[src/rtl/common_types_pkg.sv]
// Shared widths and defaults for the instruction fetch path.
package common_types;

  typedef logic [15:0] addr_t;
  typedef logic [7:0]  data_t;

  localparam int unsigned FETCH_DEPTH      = 4;
  localparam addr_t       RESET_PC_DEFAULT = 16'h00A0;

  function automatic addr_t addr_add(input addr_t a, input logic [1:0] n);
    return a + addr_t'(n);
  endfunction

endpackage

[src/rtl/fetch_queue.sv]
// Circular byte queue: one push per cycle, pop of 0..3 bytes, three-byte peek at the head.
module fetch_queue
  import common_types::*;
#(
  parameter int unsigned DEPTH = FETCH_DEPTH
) (
  input  logic                         clk,
  input  logic                         rst,
  input  logic                         flush,
  input  logic                         push,
  input  data_t                        push_data,
  input  logic [1:0]                   pop_len,
  output logic [$clog2(DEPTH+1)-1:0]   count,
  output data_t                        peek0,
  output data_t                        peek1,
  output data_t                        peek2
);

  localparam int unsigned PW = $clog2(DEPTH);
  localparam int unsigned CW = $clog2(DEPTH + 1);

  data_t         mem_q [DEPTH];
  logic [PW-1:0] head_q;
  logic [PW-1:0] tail_q;
  logic [CW-1:0] count_q;

  // Pointer plus n modulo DEPTH; n <= 3 <= DEPTH, so one subtraction is enough.
  function automatic logic [PW-1:0] wrap_inc(input logic [PW-1:0] p, input logic [1:0] n);
    logic [PW:0] s;
    s = {1'b0, p} + (PW+1)'(n);
    if (s >= (PW+1)'(DEPTH)) s = s - (PW+1)'(DEPTH);
    return s[PW-1:0];
  endfunction

  always_ff @(posedge clk) begin
    if (!rst || flush) begin
      head_q  <= '0;
      tail_q  <= '0;
      count_q <= '0;
    end else begin
      if (push) tail_q <= wrap_inc(tail_q, 2'd1);
      head_q  <= wrap_inc(head_q, pop_len);
      count_q <= count_q + CW'(push) - CW'(pop_len);
    end
  end

  always_ff @(posedge clk) begin
    if (rst && !flush && push) mem_q[tail_q] <= push_data;
  end

  assign count = count_q;
  assign peek0 = mem_q[head_q];
  assign peek1 = mem_q[wrap_inc(head_q, 2'd1)];
  assign peek2 = mem_q[wrap_inc(head_q, 2'd2)];

endmodule

[src/rtl/fetch_unit.sv]
// Byte-stream instruction fetcher: credit-limited memory reads feeding a queue,
// presenting a three-byte instruction window with redirect support.
module fetch_unit
  import common_types::*;
#(
  parameter addr_t       RESET_PC = RESET_PC_DEFAULT,
  parameter int unsigned DEPTH    = FETCH_DEPTH
) (
  input  logic       clk,
  input  logic       rst,
  input  logic       halt,
  output logic       mem_rd,
  output addr_t      mem_addr,
  input  data_t      mem_data,
  output logic       ir_valid,
  output data_t      ir,
  output data_t      op1,
  output data_t      op2,
  output addr_t      ir_pc,
  input  logic       take,
  input  logic [1:0] take_len,
  input  logic       redirect,
  input  addr_t      redirect_pc
);

  localparam int unsigned CW = $clog2(DEPTH + 1);

  logic [CW-1:0] count;
  logic [CW:0]   credit_used;
  logic          inflight_q;
  addr_t         fetch_pc_q;
  addr_t         ir_pc_q;
  logic          push;
  logic          do_pop;
  logic [1:0]    pop_len;

  // Credit counts the read in flight but not a same-cycle pop, so the queue cannot overflow.
  always_comb begin
    credit_used = {1'b0, count} + (CW+1)'(inflight_q);
    mem_rd      = rst & ~halt & ~redirect & (credit_used < (CW+1)'(DEPTH));
    ir_valid    = rst & (count >= CW'(3));
    do_pop      = take & ir_valid & (take_len != 2'd0) & ~redirect;
    pop_len     = do_pop ? take_len : 2'd0;
    push        = rst & inflight_q & ~redirect;
  end

  always_ff @(posedge clk) begin
    if (!rst) begin
      fetch_pc_q <= RESET_PC;
      ir_pc_q    <= RESET_PC;
      inflight_q <= 1'b0;
    end else if (redirect) begin
      fetch_pc_q <= redirect_pc;
      ir_pc_q    <= redirect_pc;
      inflight_q <= 1'b0;
    end else begin
      inflight_q <= mem_rd;
      if (mem_rd) fetch_pc_q <= fetch_pc_q + 16'd1;
      ir_pc_q <= addr_add(ir_pc_q, pop_len);
    end
  end

  assign mem_addr = fetch_pc_q;
  assign ir_pc    = ir_pc_q;

  fetch_queue #(
    .DEPTH(DEPTH)
  ) u_queue (
    .clk      (clk),
    .rst      (rst),
    .flush    (redirect),
    .push     (push),
    .push_data(mem_data),
    .pop_len  (pop_len),
    .count    (count),
    .peek0    (ir),
    .peek1    (op1),
    .peek2    (op2)
  );

endmodule

[config.mk]
export PLATFORM = ihp-sg13g2
export DESIGN_NAME = fetch_unit
export DESIGN_NICKNAME = d
export VERILOG_FILES = /design/src/rtl/common_types_pkg.sv /design/src/rtl/fetch_queue.sv /design/src/rtl/fetch_unit.sv
export SDC_FILE = /design/constraint.sdc
export NUM_CORES = 1
export LEC_CHECK = 0
export ABC_AREA = 1
export BUFFER_PORTS_ARGS = -buffer_cell sg13g2_buf_4
export CAP_MARGIN = 30
export CORE_MARGIN = 20
export CORE_UTILIZATION = 51
export CTS_BUF_LIST = sg13g2_buf_4 sg13g2_buf_8 sg13g2_buf_16
export DETAILED_ROUTE_END_ITERATION = 10
export PLACE_DENSITY = 0.79
export SYNTH_ARGS = -nofsm -noshare
export SYNTH_HDL_FRONTEND = slang
export SYNTH_SLANG_ARGS = --single-unit
[constraint.sdc]
create_clock -name clk -period 1.7 [get_ports clk]
set_input_delay 0.085 -clock clk [delete_from_list [all_inputs] [get_ports clk]]
set_output_delay 0.085 -clock clk [all_outputs]
set_load 0.02 [all_outputs]
==> key figures, run 1 <==
Pwr
  • P_int: 4080 uW
  • Clock Power Share: 41.6%
  • PwrDens: 443 nW/um^2
  • Sequential power share: 48.7%
  • Worst VDD drop: 8700 uV
  • Sw Ratio: 18.5%
  • Combinational power share: 9.7%
  • Pwr Total: 5000 uW
  • Pleak: 0.282 uW
  • Switch Pwr: 924 uW

Timing
  • Tightest Pin Transition: 0.333 ns
  • F_max: 0.532 GHz
  • Worst hold margin: 0.137 ns
  • RSZ-0062 raised after global routing: yes
  • Fin worst setup slack: -0.179 ns
  • Min cycle time layout: 1.88 ns
  • Final hold vios: 0
  • Final Cycle Share: 111%
  • # setup viols final: 7
  • Max-fanout violation count: 1
  • Slew margin rel.: 86.7%
  • Worst Skew: 0.00650 ns
  • Fin. max-slew vios: 0

Synthesis
  • Synth unique cells: 31
  • Area of the mapped netlist: 7380 um^2
  • Area contributors post-synth: dfrbpq_1, o21ai_1, nand2_1, nor2_1, a21oi_1
  • Register bit total from synthesis: 72
  • Synth Warn #: 1
  • Leading area contributor after synthesis: dfrbpq_1
  • Synth Area per Inst: 14.2 um^2
  • Top cell type's share of synthesized area: 47.8%
  • Post-synthesis sequential area ratio: 47.8%
  • Gate Count Post-Synth: 520
  • Post-synth top flop: dfrbpq_1

Place
  • Dpl cells: 702
  • Hpwl dp: 12,900 um
  • IO Port Bufs: 88
  • Final GP Congestion: 0.515

Drt
  • Metal2 wire length: 11,000 um
  • Avg WL per Cell: 23.7 um
  • Post-route DRC: 0
  • Vias: 4,607
  • 1st-iter DRT viols: 317
  • Post-Route WL: 19,700 um
  • Initial DRT Pass Iterations: 4
  • Metal4 wire length: 1450 um
  • Via density: 5.56
  • ANT nets after route: 0
  • WL Metal3: 7250 um

Worst setup path
  • Reg2reg path depth: 16
  • WP data arrival: 2.22 ns
  • Crit start category: register
  • Required @ worst endpoint: 2.04 ns
  • CP Class: register to register
  • Reg2reg setup slack: -0.18 ns
  • CP endpoint kind: register
  • Critical R2R Capture: ir_pc[13]
  • Critical Path Fanout Max: 3
  • RR Startpoint: u_queue.count[1]

Floorplan
  • Core area: 14,100 um^2
  • Die area: 25,700 um^2
  • Die X: 160 um
  • Tap Count: 0
  • Die height: 160 um
  • Initial Util: 52.5%
  • FP Rows: 31
  • I/O pins: 89

Clock network
  • Worst-skew pair later-pin latency: 0.46 ns
  • CTS clk-pin slew, worst paths: 0.04 ns
  • CTS Buf Count: 17
  • CTS tree: built
  • Clock Path Buffers: 2
  • Clk root buf: buf_4
  • H-tree levels: 4
  • Clock sinks: 72

Hold path
  • HP Class: primary input to register
  • Hold EP: inflight_q
  • Worst Hold Depth: 3
  • Min-delay src: halt

Run status
  • Failing checks: max-fanout violations, negative setup slack
  • Run status: finished with violations

Global route
  • Largest net degree at the start of global routing: 17
  • GRT overflow: 0
  • Vias in the first global route: 4,393
  • Antenna violations before repair: 0
  • First-pass GRT wire length: 30,200 um
  • GRT Overall Usage: 10.4%

Job
  • Total of max-cap violations: 0

Layout
  • Layout Cells excl Fill: 828
  • P&R area growth vs syn: 53.0%
  • Share of cells above drive strength 1: 20.7%
  • N_diodes: 0
  • # nets final: 849
[cell usage after synthesis, drive strengths merged, types with 2 or more instances]
| library cell | count |
|---|---|
| nand2 | 81 |
| inv | 60 |
| buf | 26 |
| and2 | 2 |
| nand4 | 2 |
| xnor2 | 12 |
| xor2 | 3 |
| a221oi | 2 |
| nor2 | 63 |
| dfrbpq | 72 |
| nand3 | 31 |
| o21ai | 65 |
| nand2b | 16 |
| a21o | 7 |
| nor3 | 12 |
| a21oi | 40 |
| nor4 | 2 |
| a22oi | 19 |
| nor2b | 3 |
[worst max-delay path, cell delays in order (launching register included)]
cell	delay, ns
dfrbpq_2	0.19
nand2_2	0.06
a21oi_2	0.10
nand3_1	0.14
nor2_2	0.08
buf_2	0.09
a21oi_2	0.06
nor3_2	0.12
nand4_1	0.11
buf_2	0.11
nor3_2	0.08
nand4_1	0.16
buf_1	0.12
nand2b_1	0.12
nand2_2	0.05
nand2b_1	0.07
o21ai_1	0.08
[registers in the layout, summed over array words and instances, names as in the netlist]
name and count:
u_queue.count 3, u_queue.mem_q 32, u_queue.tail_q 2, ir_pc 16, mem_addr 16, u_queue.head_q 2, inflight_q 1
[kinds of logic after synthesis]
family | share of synthesized area, %
DFF | 47.8
AOI/OAI and AO/OA | 17.4
and+or+nand+nor | 23.5
buffers and inverters | 8.19
xor gates and xnor gates | 2.95
other | 0.0983
[power by group through the flow]
stage                     clock (uW)  combinational (uW)  sequential [uW]
after floorplan                    0                 196             2470
after global routing            2180                 526             2440
final                           2080                 485             2440
after CTS                       2100                 467             2430
after global placement             0                 402             2460
after detailed placement           0                 411             2460
[placed cells by master (no fill, tap or decap), types with 7 or more instances in the layout]
master,count
buf_2,8
inv_2,9
nor2_2,16
buf_4,91
nand2b_1,16
nor2_1,47
tiehi,72
nor3_1,8
dlygate4sd3_1,38
nand3_1,31
a21oi_1,36
inv_1,61
nand2_2,13
a22oi_1,19
o21ai_1,65
buf_1,97
xnor2_1,12
dfrbpq_1,66
a21o_1,7
nand2_1,68
buf_16,16
[per-layer routing]
layer,up-vias,global-route usage [%],part of all wire [%]
Metal5,-,0,0
Metal4,0,0.671,7.4
Metal3,238,13.4,37
Metal2,2062,29.5,56
Metal1,2307,-,-
[metrics by stage]
step	setup TNS (ns)	setup WS [ns]	util (%)	instance area, um^2
CTS	-0.117	-0.0464	79.9	11200
finish	-0.966	-0.179	80.3	11300
global placement	0	0.0254	66.1	9300
detailed placement	-0.349	-0.108	66.1	9300
global route	-2.25	-0.306	80.3	11300
floorplan	-0.419	-0.148	-	7920
[worst max path at each step]
stage | from | endpoint | slack, ns | depth (start not counted)
2_1_floorplan | u_queue.count[1] | ir_pc[15] | -0.15 | 15
3_5_place_dp | u_queue.count[1] | ir_pc[15] | -0.11 | 14
3_3_place_gp | mem_addr[1] | mem_addr[15] | 0.03 | 22
6_report | u_queue.count[1] | ir_pc[13] | -0.18 | 16
4_1_cts | u_queue.count[0] | ir_pc[15] | -0.05 | 14
5_1_grt | u_queue.count[0] | ir_pc[15] | -0.31 | 16
[cell type report]
| class | count | area [um^2] |
|---|---|---|
| Clock buffer | 17 | 740 |
| Clock inverter | 12 | 65.3 |
| Fill cell | 524 | 2770 |
| Inverter | 60 | 361 |
| Multi-Input combinational cell | 361 | 3340 |
| Sequential cell | 72 | 3540 |
| Tie cell | 72 | 523 |
| Timing Repair Buffer | 234 | 2730 |
[timing repair]
item	in CTS	in global routing
setup endpoints to repair	10	36
setup buffers	63	26
resized for setup	13	26
pin swaps	5	21
endpoints found under the hold margin	68	0
hold buffers	38	0
(Power assumes the default switching activity.)
==> run 2, diff against run 1 <==
--- a/config.mk
+++ b/config.mk
@@ -8,11 +8,13 @@
 export ABC_AREA = 1
 export BUFFER_PORTS_ARGS = -buffer_cell sg13g2_buf_4
 export CAP_MARGIN = 30
+export CELL_PAD_IN_SITES_DETAIL_PLACEMENT = 1
+export CELL_PAD_IN_SITES_GLOBAL_PLACEMENT = 1
 export CORE_MARGIN = 20
-export CORE_UTILIZATION = 51
+export CORE_UTILIZATION = 39
 export CTS_BUF_LIST = sg13g2_buf_4 sg13g2_buf_8 sg13g2_buf_16
 export DETAILED_ROUTE_END_ITERATION = 10
-export PLACE_DENSITY = 0.79
+export PLACE_DENSITY_LB_ADDON = 0.1
 export SYNTH_ARGS = -nofsm -noshare
 export SYNTH_HDL_FRONTEND = slang
 export SYNTH_SLANG_ARGS = --single-unit
==> run 2 against run 1 <==
Net effect:
- the run still ends with max-fanout violations, negative setup slack unresolved
- routed wire length up 19%
- register-to-register slack worse by 0.05 ns
- largest cell class unchanged
- via count up 1.5%
- combinational power up 2%
- flip-flop and latch count unchanged
- global-route usage down 0.12 points
==> key figures, run 2 (synthesis gave the netlist of run 1 again) <==
Global route
  • First-pass GRT wire length: 35,600 um (+18%)
  • Largest net degree at the start of global routing: 17 (unchanged)
  • Antenna violations before repair: 0 (unchanged)
  • Vias in the first global route: 4,905 (+12%)
  • GRT overflow: 0 (unchanged)
  • GRT Overall Usage: 10.2% (-0.12 points)

Timing
  • Fin. max-slew vios: 0 (unchanged)
  • RSZ-0062 raised after global routing: yes
  • Worst Skew: 0.00964 ns (+0.00314 ns)
  • Fin worst setup slack: -0.229 ns (-0.0494 ns)
  • Min cycle time layout: 1.93 ns (+0.0494 ns)
  • TNS Setup: -1.11 ns (-0.149 ns)
  • F_max: 0.518 GHz (-2.6%)
  • Slew margin rel.: 86.6% (-0.11 points)
  • Final Cycle Share: 113% (+2.9 points)
  • Final hold vios: 0 (unchanged)
  • Tightest Pin Transition: 0.336 ns (+0.00272 ns)
  • # setup viols final: 8 (+1)
  • Max-fanout violation count: 1 (unchanged)

Layout
  • # nets final: 851 (+0.24%)
  • Post-Layout Inst Area: 11,400 um^2 (+0.88%)
  • Max FFs per register: 32 (unchanged)
  • N_diodes: 0 (unchanged)
  • Share of cells above drive strength 1: 21.5% (+0.86 points)
  • Final Util: 62.7% (-18 points)
  • Most frequent cells in the layout: buf_1, buf_4, tiehi
  • Most common cell after layout, fill and taps aside: buf_1
  • Largest Register: u_queue.mem_q
  • P&R area growth vs syn: 54.3%

Pwr
  • Worst VDD drop: 7970 uV (-8.3%)
  • Pwr Total: 5060 uW (+1.1%)
  • Pleak: 0.417 uW (+48%)
  • PwrDens: 444 nW/um^2 (+0.26%)

Worst setup path
  • CP endpoint kind: register
  • CP Class: register to register
  • RR Startpoint: u_queue.count[1]
  • Reg2reg setup slack: -0.23 ns (-0.05 ns)
  • Critical Path Fanout Max: 3 (unchanged)
  • Crit start category: register
  • Required @ worst endpoint: 2.03 ns (about the same)
  • Critical R2R Capture: ir_pc[13]
  • WP data arrival: 2.26 ns (+0.04 ns)
  • Reg2reg path depth: 14 (-2)

Drt
  • 1st-iter DRT viols: 237 (-25%)
  • ANT nets after route: 0 (unchanged)
  • Initial DRT Pass Iterations: 4 (unchanged)
  • Via density: 5.62 (+0.97%)
  • Post-route DRC: 0 (unchanged)
  • Post-Route WL: 23,400 um (+19%)
  • Avg WL per Cell: 28.1 um (+19%)
  • Vias: 4,674 (+1.5%)

Floorplan
  • Die X: 178 um (+11%)
  • Die height: 178 um (+11%)
  • FP Rows: 35 (+13%)
  • I/O pins: 89 (unchanged)
  • Die area: 31,500 um^2 (+23%)
  • Initial Util: 40.6% (-12 points)
  • Tap Count: 0 (unchanged)
  • Core area: 18,200 um^2 (+29%)

Place
  • Placed standard-cell area: 9330 um^2 (+0.35%)
  • IO Port Bufs: 88 (unchanged)
  • Final GP Congestion: 0.525 (+2.0%)
  • Hpwl dp: 14,800 um (+15%)

Hold path
  • Hold EP: ir_pc[1]
  • HP Class: primary input to register
  • Min-delay src: take_len[1]
  • Worst Hold Depth: 7 (+4)

Clock network
  • CTS tree: built
  • Clock sinks: 72 (unchanged)
  • CTS Buf Count: 17 (unchanged)
  • Worst-skew pair later-pin latency: 0.47 ns (about the same)
  • Clk root buf: buf_4
  • H-tree levels: 4 (unchanged)
  • CTS clk-pin slew, worst paths: 0.04 ns (about the same)
  • Clock Path Buffers: 2 (unchanged)

Run status
  • Run status: finished with violations
  • Failing checks: max-fanout violations, negative setup slack

Job
  • Total of max-cap violations: 0 (unchanged)
## run 2: worst max path at each step
stage,from,endpoint
finish,u_queue.count[1],ir_pc[13]
global route,u_queue.count[1],ir_pc[15]
CTS,u_queue.count[1],ir_pc[15]
detailed placement,mem_addr[1],mem_addr[15]
global placement,mem_addr[1],mem_addr[15]
floorplan,u_queue.count[1],ir_pc[15]
## run 2: worst max-delay path, stage by stage, from the launching register on
cell      delay [ns]
dfrbpq_2        0.20
nand2_2         0.06
a21oi_2         0.11
nand3_1         0.16
nor2_2          0.11
a21oi_2         0.11
nor3_2          0.11
nand4_1         0.16
nor3_2          0.13
nand4_1         0.20
buf_1           0.13
nand2b_1        0.10
nand2_1         0.05
nand2b_1        0.06
o21ai_1         0.10
## run 2: layout make-up
class	instances	area, um^2
inverters	60	363
flip-flops and latches	72	3540
fillers	1262	6770
multi-input cells	361	3360
clock buffers	17	740
clock inverters	14	76.2
repair buffers	236	2790
tie cells	72	523
## run 2: layer usage
| metal | up-vias | track usage, % | wire length, um |
|---|---|---|---|
| Metal5 | - | 0 | 0 |
| Metal4 | 0 | 0.391 | 1130 |
| Metal3 | 170 | 14.1 | 9160 |
| Metal2 | 2192 | 28.2 | 13100 |
| Metal1 | 2312 | - | - |
## run 2: through the flow
step	setup WS (ns)	instances	hold slack (ns)
2_1_floorplan	-0.148	591	0.146
3_3_place_gp	0.0196	705	0.238
3_5_place_dp	-0.141	705	0.240
4_1_cts	-0.0537	847	0.0617
5_1_grt	-0.320	832	0.180
6_report	-0.229	832	0.177
## run 2: what timing repair did
action                     4_1_cts  5_1_grt
hold buffers                    39        0
setup buffers                   72       23
pin swaps                       15       29
resized for setup               25       26
setup endpoints to repair       21       40
hold endpoints to repair        66        0
## run 2: power breakdown
part,switching [uW],internal (uW)
Combinational,265,231
Clock,660,1460
Sequential,48.4,2390
==> run 3, diff against run 2 <==
--- a/config.mk
+++ b/config.mk
@@ -15,6 +15,7 @@
 export CTS_BUF_LIST = sg13g2_buf_4 sg13g2_buf_8 sg13g2_buf_16
 export DETAILED_ROUTE_END_ITERATION = 10
 export PLACE_DENSITY_LB_ADDON = 0.1
+export REMOVE_ABC_BUFFERS = 1
 export SYNTH_ARGS = -nofsm -noshare
 export SYNTH_HDL_FRONTEND = slang
 export SYNTH_SLANG_ARGS = --single-unit
==> run 3 against run 2 <==
Net effect:
- the flow still finishes with violations (max-fanout violations, negative setup slack)
- global-route usage fell by 2.1 points
- clock-buffer cell count stayed put
- worst setup slack improved by 0.16 ns
- critical path depth did not move
- sequential power about the same
- critical endpoint is now ir_pc[15]
==> key figures, run 3 (synthesis gave the netlist of run 1 again) <==
Clock network
  • CTS tree: built
  • CTS clk-pin slew, worst paths: 0.04 ns (about the same)
  • Clock Path Buffers: 2 (unchanged)
  • Worst-skew pair later-pin latency: 0.46 ns (about the same)
  • Clock sinks: 72 (unchanged)
  • H-tree levels: 4 (unchanged)
  • CTS Buf Count: 17 (unchanged)
  • Clk root buf: buf_4

Global route
  • Antenna violations before repair: 0 (unchanged)
  • Vias in the first global route: 4,443 (-9.4%)
  • First-pass GRT wire length: 29,200 um (-18%)
  • GRT Overall Usage: 8.17% (-2.1 points)
  • GRT overflow: 0 (unchanged)
  • Largest net degree at the start of global routing: 17 (unchanged)

Job
  • Total of max-cap violations: 0 (unchanged)

Drt
  • Avg WL per Cell: 23.3 um (-17%)
  • Initial DRT Pass Iterations: 4 (unchanged)
  • Vias: 4,123 (-12%)
  • ANT nets after route: 0 (unchanged)
  • Post-Route WL: 18,600 um (-21%)
  • Via density: 5.17 (-7.9%)
  • Post-route DRC: 0 (unchanged)
  • 1st-iter DRT viols: 191 (-19%)

Floorplan
  • Initial Util: 40.6% (unchanged)
  • Core area: 18,200 um^2 (unchanged)
  • I/O pins: 89 (unchanged)
  • FP Rows: 35 (unchanged)
  • Die X: 178 um (unchanged)
  • Die height: 178 um (unchanged)
  • Tap Count: 0 (unchanged)
  • Die area: 31,500 um^2 (unchanged)

Timing
  • Worst Skew: 0.00511 ns (-0.00453 ns)
  • F_max: 0.564 GHz (+8.8%)
  • Fin worst setup slack: -0.0720 ns (+0.157 ns)
  • Max-fanout violation count: 1 (unchanged)
  • Final Cycle Share: 104% (-9.2 points)
  • Fin. max-slew vios: 0 (unchanged)
  • Slew margin rel.: 86.9% (+0.32 points)
  • # setup viols final: 5 (-3)
  • Min cycle time layout: 1.77 ns (-0.157 ns)
  • RSZ-0062 raised after global routing: yes
  • Final hold vios: 0 (unchanged)
  • Tightest Pin Transition: 0.328 ns (-0.00810 ns)

Layout
  • # nets final: 822 (-3.4%)
  • N_diodes: 0 (unchanged)
  • Share of cells above drive strength 1: 19.8% (-1.7 points)
  • Most common cell after layout, fill and taps aside: buf_4
  • P&R area growth vs syn: 48.5%
  • Largest Register: u_queue.mem_q
  • Max FFs per register: 32 (unchanged)
  • Most frequent cells in the layout: buf_4, buf_1, nand2_1, tiehi, dfrbpq_1
  • Fillers: 1,267 (+0.40%)
  • Final Util: 60.4% (-2.3 points)

Worst setup path
  • Worst path cell trace: nand2_2, a21oi_2, nand3_1, nand2_2, a21oi_2, nor3_2, nand4_1, nor3_2, nand4_1, buf_4, nor3_2, nand3_1, nand3_1, nand2_1
  • Critical Path Fanout Max: 4 (+1)
  • CP Class: register to register
  • Crit path largest cell delay: 0.19 ns (about the same)
  • Worst Path Buf+Inv: 1 (unchanged)
  • CP endpoint kind: register
  • Required @ worst endpoint: 2.04 ns (about the same)
  • Crit path max-delay cell type: dfrbpq_2
  • WP data arrival: 2.11 ns (-0.15 ns)
  • Critical path's top delay family: simple AND/OR/NAND/NOR gates
  • Crit start category: register

Pwr
  • Worst VDD drop: 10,200 uV (+28%)
  • Sequential power share: 49.3% (+1.1 points)
  • Switch Pwr: 879 uW (-9.8%)
  • Sw Ratio: 17.8% (-1.5 points)
  • PwrDens: 451 nW/um^2 (+1.5%)
  • Combinational power share: 9.4% (-0.4 points)
  • Clock Power Share: 41.3% (-0.7 points)
  • Pleak: 0.446 uW (+7.0%)
  • P_int: 4060 uW (-0.53%)

Place
  • Hpwl dp: 14,200 um (-3.7%)
  • Final GP Congestion: 0.529 (+0.84%)
  • IO Port Bufs: 88 (unchanged)
  • Post-Place Worst Slack: -0.260 ns (-0.118 ns)

Run status
  • Failing checks: max-fanout violations, negative setup slack
  • Run status: finished with violations

Hold path
  • HP Class: primary input to register
## run 3: power groups by stage
stage,Sequential [uW],Combinational [uW],Clock [uW]
final,2430,467,2040
after global routing,2440,513,2150
after CTS,2430,467,2080
after detailed placement,2460,416,0
after global placement,2450,407,0
after floorplan,2470,177,0
## run 3: cell type report
| type | instances | area (um^2) | area share, % |
|---|---|---|---|
| multi-input cells | 361 | 3300 | 30.1 |
| tie cells | 72 | 523 | 4.77 |
| clock inverters | 8 | 43.5 | 0.397 |
| inverters | 60 | 361 | 3.29 |
| flip-flops and latches | 72 | 3540 | 32.3 |
| clock buffers | 17 | 740 | 6.75 |
| repair buffers | 207 | 2460 | 22.4 |
## run 3: layer usage
metal,vias to the layer above,routed length (um),GRT usage (%)
Metal5,-,0,0
Metal4,0,263,0.0290
Metal3,49,7390,11.3
Metal2,1830,10900,22.7
Metal1,2244,-,-
## run 3: path summary, 6_finish.rpt
path                        from                  end  slack [ns]  cells past startpoint
max             u_queue.count[1]            ir_pc[15]       -0.07                     14
min                     redirect             ir_pc[0]        0.02                      4
max reg2reg     u_queue.count[1]            ir_pc[15]       -0.07                     14
min reg2reg  u_queue.mem_q[0][0]  u_queue.mem_q[0][0]        0.30                      2
## run 3: per-stage QoR
step | hold WS (ns) | area [um^2] | power, uW | TNS (ns) | cells
floorplan | 0.146 | 7640 | 2650 | -10.48 | 565
global placement | 0.230 | 9410 | 2860 | -0.205 | 720
detailed placement | 0.228 | 9410 | 2870 | -1.07 | 720
CTS | 0.00295 | 10900 | 4980 | -0.301 | 790
global route | 0.0205 | 11000 | 5110 | -1.40 | 797
finish | 0.0166 | 11000 | 4940 | -0.215 | 797
## run 3: timing repair
item,CTS,global route
setup endpoints to repair,12,26
setup buffers,12,7
hold endpoints to repair,65,0
gates resized for setup,17,18
hold buffers,33,0
pin swaps,7,12
## run 3: worst reg2reg max path, delay by kind of cell (launching register included)
kind                   cells  stage delay [ns]
AOI/OAI and AO/OA          2             0.17
buffers and inverters      1             0.11
and+or+nand+nor           11             1.20
DFF                        1             0.19
